`src/rtl/chunked_adder_subtractor.sv`:
```
// -----------------------------------------------------------------------------
// chunked_adder_subtractor
//
// Multi-cycle adder/subtractor. WIDTH-bit operands are processed CHUNK bits per
// clock through one CHUNK-bit ripple slice, with the inter-slice carry kept in
// a register. An operation takes NCHUNK = WIDTH/CHUNK RUN cycles followed by a
// single DONE cycle in which a new start may already be accepted.
//
// Parameters
//   WIDTH     operand/result width; must be an integer multiple of CHUNK
//   CHUNK     bits processed per cycle (NCHUNK >= 1)
//
// Ports
//   clk       rising-edge clock
//   rst_n     asynchronous active-low reset
//   start     request, sampled only while ready=1
//   subtract  0: a+b, 1: a-b (sampled with start)
//   a, b      operands (sampled with start)
//   ready     block can accept start this cycle (IDLE or DONE)
//   done      one-cycle pulse: result and flags valid
//   result    sum/difference modulo 2^WIDTH
//   cout      carry out of MSB (subtract: 1 = no borrow)
//   overflow  signed two's-complement overflow
//   zero      result == 0
//   negative  result[WIDTH-1]
// -----------------------------------------------------------------------------
module chunked_adder_subtractor #(
  parameter int WIDTH = 16,
  parameter int CHUNK = 8
) (
  input  logic             clk,
  input  logic             rst_n,
  input  logic             start,
  input  logic             subtract,
  input  logic [WIDTH-1:0] a,
  input  logic [WIDTH-1:0] b,
  output logic             ready,
  output logic             done,
  output logic [WIDTH-1:0] result,
  output logic             cout,
  output logic             overflow,
  output logic             zero,
  output logic             negative
);

  localparam int NCHUNK = WIDTH / CHUNK;
  // Keep the counter at least one bit wide so NCHUNK=1 still elaborates.
  localparam int CNT_W  = (NCHUNK > 1) ? $clog2(NCHUNK) : 1;
  localparam logic [CNT_W-1:0] LAST_SLICE = CNT_W'(NCHUNK - 1);

  typedef enum logic [1:0] {
    IDLE,
    RUN,
    DONE
  } state_t;

  state_t           state;
  logic [WIDTH-1:0] a_q;
  logic [WIDTH-1:0] b_q;
  logic             sub_q;
  logic [CNT_W-1:0] count;
  logic             carry;

  logic [CHUNK-1:0] a_slice;
  logic [CHUNK-1:0] b_slice;
  logic [CHUNK:0]   slice_sum;
  logic [WIDTH-1:0] result_next;
  logic             msb_carry_in;
  logic             last_slice;

  // Single shared ripple slice. Subtraction is a + ~b + 1; the +1 enters as
  // the initial carry loaded on start.
  always_comb begin
    // NOTE: every always_comb output gets a full default first (result_next
    // starts as the held result) so the partial slice write cannot infer a latch.
    result_next  = result;
    a_slice      = a_q[count*CHUNK +: CHUNK];
    b_slice      = b_q[count*CHUNK +: CHUNK] ^ {CHUNK{sub_q}};
    slice_sum    = {1'b0, a_slice} + {1'b0, b_slice} + {{CHUNK{1'b0}}, carry};
    result_next[count*CHUNK +: CHUNK] = slice_sum[CHUNK-1:0];
    // Carry into the slice MSB recovered from the MSB sum bit: s = a ^ b ^ cin.
    msb_carry_in = a_slice[CHUNK-1] ^ b_slice[CHUNK-1] ^ slice_sum[CHUNK-1];
    last_slice   = (count == LAST_SLICE);
  end

  // NOTE: sequential state uses non-blocking assignments only, so every
  // register samples the pre-edge values regardless of statement order.
  always_ff @(posedge clk or negedge rst_n) begin
    if (!rst_n) begin
      state    <= IDLE;
      a_q      <= '0;
      b_q      <= '0;
      sub_q    <= 1'b0;
      count    <= '0;
      carry    <= 1'b0;
      result   <= '0;
      cout     <= 1'b0;
      overflow <= 1'b0;
      zero     <= 1'b0;
      negative <= 1'b0;
    end else begin
      case (state)
        IDLE, DONE: begin
          if (start) begin
            a_q   <= a;
            b_q   <= b;
            sub_q <= subtract;
            count <= '0;
            carry <= subtract;
            state <= RUN;
          end else begin
            state <= IDLE;
          end
        end

        RUN: begin
          result <= result_next;
          carry  <= slice_sum[CHUNK];
          count  <= count + 1'b1;
          if (last_slice) begin
            state    <= DONE;
            cout     <= slice_sum[CHUNK];
            overflow <= msb_carry_in ^ slice_sum[CHUNK];
            zero     <= (result_next == '0);
            negative <= result_next[WIDTH-1];
          end
        end

        default: state <= IDLE;
      endcase
    end
  end

  assign ready = (state != RUN);
  assign done  = (state == DONE);

endmodule

```
`config.mk`:
```
export PLATFORM = ihp-sg13g2
export DESIGN_NAME = chunked_adder_subtractor
export DESIGN_NICKNAME = d
export VERILOG_FILES = /design/src/rtl/chunked_adder_subtractor.sv
export SDC_FILE = /design/constraint.sdc
export NUM_CORES = 1
export LEC_CHECK = 0
export BUFFER_PORTS_ARGS = -buffer_cell sg13g2_buf_2
export CORE_MARGIN = 24
export CORE_UTILIZATION = 47
export DETAILED_ROUTE_END_ITERATION = 10
export PLACE_DENSITY = 0.7
export SETUP_SLACK_MARGIN = 0.5
export SYNTH_ARGS = -nofsm -noshare
export SYNTH_HDL_FRONTEND = slang
export SYNTH_SLANG_ARGS = --single-unit
```
`constraint.sdc`:
```
create_clock -name clk -period 3.25 [get_ports clk]
set_input_delay 0.65 -clock clk [delete_from_list [all_inputs] [get_ports clk]]
set_output_delay 0.65 -clock clk [all_outputs]
set_load 0.01 [all_outputs]
```
* Yosys cells after proc, flatten, opt, wreduce, memory -nomap -nowiden
Cells that the tools add are included.
W data, S select, Z words.
** Operators by class
- Bitwise operators :: 4
- Shift operators :: 4
- $add $sub $neg :: 4
- Muxes and demuxes :: 8
- Equality and inequality tests :: 5
- Reduce and logical (&&, ||, !) cells :: 7
** Operators with widths (count)
- $neg A4 Y34 :: 1
- $shift A8 B34 Y16 const A :: 1
- $shiftx A8 B34 Y16 :: 1
- $shiftx A16 B5 Y8 :: 2
- $bwmux W16 :: 1
- $logic_not A16 Y1 :: 1
- $add A8 B8 Y9 :: 1
- $add A9 B1 Y9 :: 1
- $xor A8 B8 Y8 :: 1
- $reduce_and A2 Y1 :: 3
- $ne A2 B2 Y1 const B :: 2
- $pmux W1 S2 :: 2
- $pmux W2 S2 :: 1
- $mux W1 :: 3
- $xor A1 B1 Y1 :: 3
- $eq A2 B1 Y1 const B :: 1
- $eq A2 B2 Y1 const B :: 1
- $logic_not A2 Y1 :: 1
- $mux W2 :: 1
- $ne A2 B1 Y1 const B :: 1
- $reduce_bool A2 Y1 :: 1
- $reduce_or A2 Y1 :: 1
- $add A1 B1 Y1 const B :: 1
** Storage, ports and cells
- Bits of input ports :: 36
- Output and inout bits :: 22
- Register bits :: 57
- Word-level logic and storage cells :: 43

* Logic depth before layout (Yosys ltp)
Gate-level depths: netlist of the first run.
- Word-level depth :: 7
- Gate-level depth with buffers :: 11
- Depth with buffers taken out :: 9

* Worst setup path before layout of the first run
OpenSTA, ideal clock, no wires.
- Path type :: register to register
- Start :: register sub_q
- End :: register zero
- Stages on the path, launching flop included :: 11
- Arrival time :: 1.424 ns
- Library setup time :: 0.119 ns
- Buffers on the path :: 1
- Required time :: 3.131 ns
- Clock period less this slack :: 1.543 ns
- Path slack :: 1.707 ns
- Path through :: dfrbpq_1 buf_16 nor2b_1 a221oi_1 o21ai_1 a22oi_1 a221oi_1 o21ai_1 xnor2_1 nor4_1 mux2_1
** On the way
- Word-level cells in the longest chain between the ends :: 6
** Ends and longest elaborated chain
- start, declared :: line 60 : logic sub_q;
- start signal, assigned :: line 107 : sub_q <= subtract;
- $xor A8 B8 Y8 :: line 78 : b_slice = b_q[count*CHUNK +: CHUNK] ^ {CHUNK{sub_q}};
- $add A8 B8 Y9 :: line 79 : slice_sum = {1'b0, a_slice} + {1'b0, b_slice} + {{CHUNK{1'b0}}, carry};
- $add A9 B1 Y9 :: line 79
- $shiftx A8 B34 Y16 :: line 80 : result_next[count*CHUNK +: CHUNK] = slice_sum[CHUNK-1:0];
- $bwmux W16 :: line 80
- $logic_not A16 Y1 :: line 124 : zero <= (result_next == '0);
- end signal, assigned :: line 124
- end, declared :: line 42 : output logic zero,
No other way between the ends.
A chain may end at the register's enable or synchronous reset.

* Worst setup path after layout of the first run
- Start :: register count
- End :: register zero
** On the way
- Word-level cells in the longest chain between the ends :: 7
- Elaborated cells on any way between the ends :: 11
- Those cells by class :: add/sub: 3; shift: 4; mux: 1; bitwise: 1; reduce/logical: 2
** Ends and longest elaborated chain
- start, declared :: line 61 : logic [CNT_W-1:0] count;
- start signal, assigned :: line 119 : count <= count + 1'b1;
- $shiftx A16 B5 Y8 :: line 78
- $xor A8 B8 Y8 :: line 78
- $add A8 B8 Y9 :: line 79
- $add A9 B1 Y9 :: line 79
- $shiftx A8 B34 Y16 :: line 80
- $bwmux W16 :: line 80
- $logic_not A16 Y1 :: line 124
Several ways; a longest one is shown, not always the timed one.

==> results of run 1 <==
[tightest hold or removal path: stages, from the launching register on]
cell and delay [ns]:
dfrbpq_1 0.18, nand2_1 0.04, o21ai_1 0.04
[worst max-delay path by stage]
| stage | to |
|---|---|
| 6_report | zero |
| 5_1_grt | zero |
| 4_1_cts | zero |
| 3_5_place_dp | zero |
| 3_3_place_gp | zero |
| 2_1_floorplan | zero |
[routing by layer]
metal / vias up / GRT usage / routed length (um)
Metal1: 1216 / - / -
Metal3: 21 / 0.0945 / 4660
Metal4: 0 / 0 / 151
Metal5: - / 0 / 0
Metal2: 949 / 0.128 / 4660
[metrics by stage]
step	std cells	hold slack (ns)	setup WS, ns	area [um^2]
after detailed placement	352	0.279	1.11	6180
after floorplan	285	0.288	1.71	5680
after global routing	376	0.308	0.850	6610
after CTS	376	0.289	1.10	6610
after global placement	352	0.277	1.19	6180
final	376	0.285	1.08	6610
[logic make-up (layout without fill, tap and decap cells)]
group / after synthesis / count (layout) / synth area share
multiplexers: 57 / 57 / 0.207
AO/OA/AOI/OAI: 37 / 37 / 0.0632
XOR/XNOR: 22 / 22 / 0.0562
flip-flops: 57 / 57 / 0.492
AND/OR/NAND/NOR: 91 / 91 / 0.138
buffers and inverters: 21 / 112 / 0.0444
[layout make-up]
| class | instances | area [um^2] |
|---|---|---|
| Clock buffer | 17 | 392 |
| Clock inverter | 7 | 38.1 |
| Fill cell | 630 | 5020 |
| Inverter | 10 | 83.5 |
| Multi-Input combinational cell | 207 | 2630 |
| Sequential cell | 57 | 2790 |
| Timing Repair Buffer | 78 | 670 |
[registers in the layout, summed over array words and instances, names as in the netlist]
register and count:
b_q 16, carry 1, cout 1, result 16, sub_q 1, overflow 1
a_q 16, negative 1, state 2, zero 1, count 1
[cell usage in the layout, fill, tap and decap left out, types with 5 or more instances in the layout]
cell type  instances
xnor2_1           17
nand2_1           23
a21oi_1           16
mux4_1             7
xor2_1             5
nand2b_1          15
or2_1              8
dfrbpq_1          57
buf_1             21
mux2_1            50
inv_1             16
buf_2             57
buf_8             16
nor2_1            12
and2_1             6
nor2b_1           15
o21ai_1           15
==> impl_metrics.json, run 1 <==
{
  "die_area_mm2": 0.0249,
  "crit_buf_inv": 4,
  "r2r_setup_slack_ns": 1.08,
  "wl_per_cell_um": 25.2,
  "ys_ff_latch": 57,
  "fp.dieW_um": 158,
  "synth_most_common_cell": "dfrbpq_1",
  "min-delay-start": "cout",
  "rows": 28,
  "first_pass_iters": 4,
  "cts-root-buf": "buf_4",
  "hold_end": "cout",
  "whs_path_depth": 2,
  "timing.rr.start": "count",
  "crit_type": "reg -> reg",
  "cap_violations": 0,
  "critPathMaxFanout": 8,
  "yosysTopAreaCellShare": 0.492,
  "violations": "max-fanout violations",
  "cts_max_level": 4,
  "antenna_left": 0,
  "vias": 2186,
  "final_nets": 407,
  "finalSetupViolations": 0,
  "fin_crit_ns": 2.17,
  "drt-total-wl_um": 9470,
  "period_share": 0.668,
  "cts_buffer_depth": 2,
  "io_buffers": 57,
  "ys_seq_area_frac": 0.492,
  "yosys.area.top_type": "dfrbpq_1",
  "fmax_mhz": 461,
  "synth_flop_cell": "dfrbpq_1",
  "hold_violations": 0,
  "clock_latency_ns": 0.33,
  "final_util": 0.568,
  "path_depth": 12,
  "vias_per_cell": 5.81,
  "skew_ns": 0.00227,
  "cp_common_cell": "buf_1",
  "synth_common_cells": "dfrbpq_1, mux2_1, nand2_1",
  "cts.sinks": 57,
  "path_delay_family": "buffers and inverters",
  "grt_max_degree": 17,
  "cts_resized": 0,
  "ys_warn_count": 1,
  "coreArea_mm2": 0.0116,
  "fp.dieH_um": 158,
  "syn_to_final_growth_pct": 16.4,
  "tightest_slew_ns": 0.327,
  "ios": 58,
  "slew_headroom": 0.870,
  "synth_fp_nets": 321,
  "start_util": 0.488,
  "clk_pin_slew_ns": 0.03,
  "grt_pass1_vias": 2441,
  "drc": 0,
  "start_kind": "register",
  "netlist_area_mm2": 0.00568,
  "overflow": 0,
  "cp-startpoint": "count",
  "crit_path_end_kind": "register",
  "hold_path_class": "reg -> reg",
  "required_ns": 3.46,
  "rsz0062_at_grt": "no",
  "dp_hpwl_um": 7540,
  "r2r_end": "zero",
  "layout-drive-gt1-share": 0.199,
  "reg2regPathDepth": 12,
  "synthCells": 285,
  "grt_usage": 0.0548,
  "antenna_found_initial": 0,
  "synth.area.top_cells": "dfrbpq_1, mux2_1, mux4_1",
  "slowest_delay_ns": 0.26,
  "synth.distinct_cells": 27,
  "arrival_ns": 2.38,
  "drt_iter0_drc": 123,
  "crit_path_cell_trace": "buf_1 -> buf_1 -> buf_1 -> buf_1 -> nand3b_1 -> o21ai_1 -> or2_1 -> a221oi_1 -> o21ai_1 -> xnor2_1 -> nor4_1 -> mux2_1",
  "status": "finished, violations left",
  "post_cts.repair.setup_buffers": 0,
  "cp_slowest_cell": "dfrbpq_1",
  "antennaDiodeCount": 0,
  "ctsHoldBuffers": 0,
  "cts_inserted_buffers": 17,
  "setup_tns_ns": 0,
  "place.gp.congestion": 0.491,
  "grt_pass1_wl_um": 14800,
  "syn_avg_cell_area_um2": 19.9,
  "drv_slew": 0,
  "drv_fanout": 1,
  "cts_tree": "built",
  "taps": 0
}
Power of run 1 is left out: the tool's default activity adds up to more than one toggle a clock period on the data nets, which glitch-free logic cannot reach.
==> run 2, diff against run 1 <==
clock period = 2.1 ns   (was 3.25 ns; I/O delays follow)
==> impl_metrics.json, run 2 (synthesized netlist as in run 1, its figures left out) <==
{
  "status": "finished, violations left",
  "violations": "max-fanout violations",
  "wl_metal4_um": 124,
  "cts_max_level": 4,
  "hold_path_class": "in -> reg",
  "tightest_slew_ns": 0.261,
  "crit_path_cell_trace": "buf_8 -> buf_2 -> nand2_1 -> mux2_1 -> nand3b_1 -> o21ai_1 -> a221oi_1 -> o21ai_1 -> buf_1 -> xnor2_1 -> buf_2 -> nor2_2 -> a21oi_1",
  "grt_pass1_wl_um": 15600,
  "cts.sinks": 57,
  "fillers": 607,
  "layout-drive-gt1-share": 0.238,
  "drv_fanout": 1,
  "placedCellCount": 357,
  "cts_buffer_depth": 2,
  "wl_metal3_um": 4760,
  "drt_iter0_drc": 90,
  "final_common_cell": "buf_2",
  "io_buffers": 57,
  "required_ns": 2.31,
  "period_share": 0.784,
  "fp.dieH_um": 158,
  "fp.dieW_um": 158,
  "drv_slew": 0,
  "layout_common_cells": "buf_2, dfrbpq_1, mux2_1",
  "finalSetupViolations": 0,
  "ios": 58,
  "wl_per_cell_um": 24.8,
  "clock_latency_ns": 0.33,
  "cts_tree": "built",
  "overflow": 0,
  "placed_cell_area_mm2": 0.00623,
  "setup_tns_ns": 0,
  "crit_type": "reg -> reg",
  "multi_input_area_mm2": 0.00267,
  "cap_violations": 0,
  "vias": 2316,
  "slowest_delay_ns": 0.22,
  "fin_crit_ns": 1.65,
  "fmax_mhz": 607,
  "antenna_found_initial": 0,
  "cts_inserted_buffers": 17,
  "taps": 0,
  "die_area_mm2": 0.0249,
  "dp_hpwl_um": 7590,
  "syn_to_final_growth_pct": 22.2,
  "grt_pass1_vias": 2481,
  "coreArea_mm2": 0.0116,
  "cts-root-buf": "buf_4",
  "start_util": 0.488,
  "antenna_left": 0,
  "arrival_ns": 1.85,
  "drt-total-wl_um": 10000,
  "design_area_mm2": 0.00694,
  "final_nets": 434,
  "first_pass_iters": 4,
  "clk_pin_slew_ns": 0.03,
  "antennaDiodeCount": 0,
  "critPathMaxFanout": 7,
  "drc": 0,
  "hold_violations": 0,
  "reg_top3": "a_q: 16 flops, b_q: 16 flops, result: 16 flops",
  "vias_per_cell": 5.75,
  "rsz0062_at_grt": "yes",
  "register_area_mm2": 0.00280,
  "rows": 28,
  "wl_metal2_um": 5130,
  "cp_slowest_cell": "dfrbpq_2",
  "skew_ns": 0.00370,
  "crit_path_end_kind": "register",
  "grt_usage": 0.0575,
  "start_kind": "register",
  "grt_max_degree": 17,
  "slew_headroom": 0.896,
  "hold_ws_ns": 0.266,
  "place.gp.congestion": 0.495,
  "fin_cells": 403
}
run 2: critical path, delay by kind of cell, from the launching register on:
kind | cells | cell delay, ns
compound gates | 4 | 0.43
simple gates | 3 | 0.24
buf+inv | 4 | 0.39
mux | 1 | 0.11
xor+xnor | 1 | 0.11
flops | 1 | 0.22
run 2: cell type report:
| cell class | instances | share of cell area |
|---|---|---|
| clock buffer | 17 | 0.0565 |
| inverter | 10 | 0.0120 |
| timing repair buffer | 105 | 0.138 |
| sequential | 57 | 0.403 |
| clock inverter | 7 | 0.00549 |
| multi-input combinational | 207 | 0.385 |
run 2: final timing paths:
path,start,to,slack (ns),cells past startpoint
max in group asynchronous,rst_n,result[1],1.27,3
hold / removal,subtract,sub_q,0.27,3
min in group asynchronous,rst_n,a_q[10],0.32,1
setup reg to reg,count,result[15],0.45,13
setup / recovery,count,result[15],0.45,13
hold reg to reg,result[10],result[10],0.28,2
run 2: repair_timing:
action,4_1_cts,5_1_grt
setup buffers,13,9
setup endpoints to repair,13,9
hold buffers,0,0
pin swaps,11,12
gates resized for setup,12,12
run 2: stage by stage:
step,utilization,setup slack (ns)
5_1_grt,0.596,0.335
2_1_floorplan,-,0.557
3_5_place_dp,0.536,0.110
3_3_place_gp,0.536,0.192
4_1_cts,0.586,0.493
6_report,0.596,0.454
run 2: layer usage:
metal	global-route usage	vias up	part of all wire
Metal5	0	-	0
Metal4	0	0	0.012
Metal3	0.100	28	0.48
Metal2	0.133	1018	0.51
Metal1	-	1270	-
Power of run 2 is left out for the same reason.
==> run 3, diff against run 2 <==
clock period = 1.6 ns   (was 2.1 ns; I/O delays follow)
==> impl_metrics.json, run 3 (synthesized netlist as in run 1, its figures left out) <==
{
  "cts_buffer_depth": 2,
  "required_ns": 1.82,
  "die_area_mm2": 0.0249,
  "dp_hpwl_um": 7850,
  "cap_violations": 0,
  "fin_crit_ns": 1.59,
  "ios": 58,
  "fp.dieH_um": 158,
  "cts_max_level": 4,
  "wl_per_cell_um": 24.5,
  "grt_pass1_vias": 2603,
  "crit_path_cell_trace": "buf_2 -> and2_1 -> a221oi_1 -> o21ai_1 -> a22oi_1 -> a221oi_1 -> o21ai_1 -> xnor2_1 -> nor4_2 -> mux2_1",
  "drc": 0,
  "drv_fanout": 1,
  "vias": 2367,
  "overflow": 0,
  "io_buffers": 57,
  "pre_cts_slack_ns": -0.0565,
  "cts_tree": "built",
  "rows": 28,
  "layout-drive-gt1-share": 0.285,
  "first_pass_iters": 4,
  "path_delay_family": "compound AO/OA/AOI/OAI gates",
  "setup_tns_ns": 0,
  "reg_top3": "a_q: 16 flops, b_q: 16 flops, result: 16 flops",
  "cp_slowest_cell": "dfrbpq_2",
  "violations": "max-fanout violations",
  "crit_type": "reg -> reg",
  "ctsHoldBuffers": 0,
  "skew_ns": 0.00395,
  "period_share": 0.991,
  "final_common_cell": "buf_2",
  "finalSetupViolations": 0,
  "coreArea_mm2": 0.0116,
  "slowest_delay_ns": 0.20,
  "hold_violations": 0,
  "fmax_mhz": 631,
  "clk_pin_slew_ns": 0.03,
  "crit_buf_inv": 1,
  "grt_pass1_wl_um": 16000,
  "hold_path_class": "in -> reg",
  "vias_per_cell": 5.66,
  "cts-root-buf": "buf_4",
  "arrival_ns": 1.81,
  "grt_max_degree": 17,
  "critPathMaxFanout": 4,
  "antenna_found_initial": 0,
  "status": "finished, violations left",
  "fin_cells": 418,
  "drv_slew": 0,
  "clock_latency_ns": 0.34,
  "placedCellCount": 368,
  "start_util": 0.488,
  "fp.dieW_um": 158,
  "antennaDiodeCount": 0,
  "taps": 0,
  "grt_usage": 0.0589,
  "final_nets": 441,
  "place.gp.congestion": 0.496,
  "drt-total-wl_um": 10200,
  "tightest_slew_ns": 0.240,
  "cts_inserted_buffers": 17,
  "layout_common_cells": "buf_2, dfrbpq_1, mux2_1",
  "rsz0062_at_grt": "yes",
  "drt_iter0_drc": 130,
  "slew_headroom": 0.904,
  "start_kind": "register",
  "syn_to_final_growth_pct": 25.1,
  "antenna_left": 0,
  "cts.sinks": 57,
  "crit_path_end_kind": "register",
  "final.setup.worst_slack_ns": 0.0149
}
-- run 3: worst paths after layout --
path,from,end,slack [ns],depth (start not counted)
hold reg to reg,negative,negative,0.29,2
min in group asynchronous,rst_n,a_q[7],0.37,2
setup reg to reg,sub_q,zero,0.01,10
setup / recovery,sub_q,zero,0.01,10
max in group asynchronous,rst_n,result[8],0.93,3
hold / removal,b[8],b_q[8],0.17,2
-- run 3: layout make-up --
cell class	instances	area (um^2)
fillers	611	4530
repair buffers	112	1010
clock buffers	25	450
inverters	10	92.5
flip-flops and latches	57	2800
multi-input cells	207	2710
clock inverters	7	38.1
-- run 3: layer usage --
metal	routed length, um	share of wire	vias to the layer above	global-route usage
Metal1	-	-	1293	-
Metal2	5120	0.50	1032	0.137
Metal3	4910	0.48	42	0.103
Metal4	200	0.020	0	0
Metal5	0	0	-	0
-- run 3: repair_timing --
item,4_1_cts,5_1_grt
pin swaps,18,10
setup endpoints to repair,30,23
gates resized for setup,28,10
endpoints found under the hold margin,0,0
setup buffers,13,5
-- run 3: metrics by stage --
stage | utilization | instance area [um^2] | hold WS (ns)
2_1_floorplan | - | 5700 | 0.288
3_5_place_dp | 0.546 | 6350 | 0.278
6_report | 0.611 | 7110 | 0.171
4_1_cts | 0.604 | 7030 | 0.155
5_1_grt | 0.611 | 7110 | 0.143
3_3_place_gp | 0.546 | 6350 | 0.278
Power of run 3 is left out for the same reason.
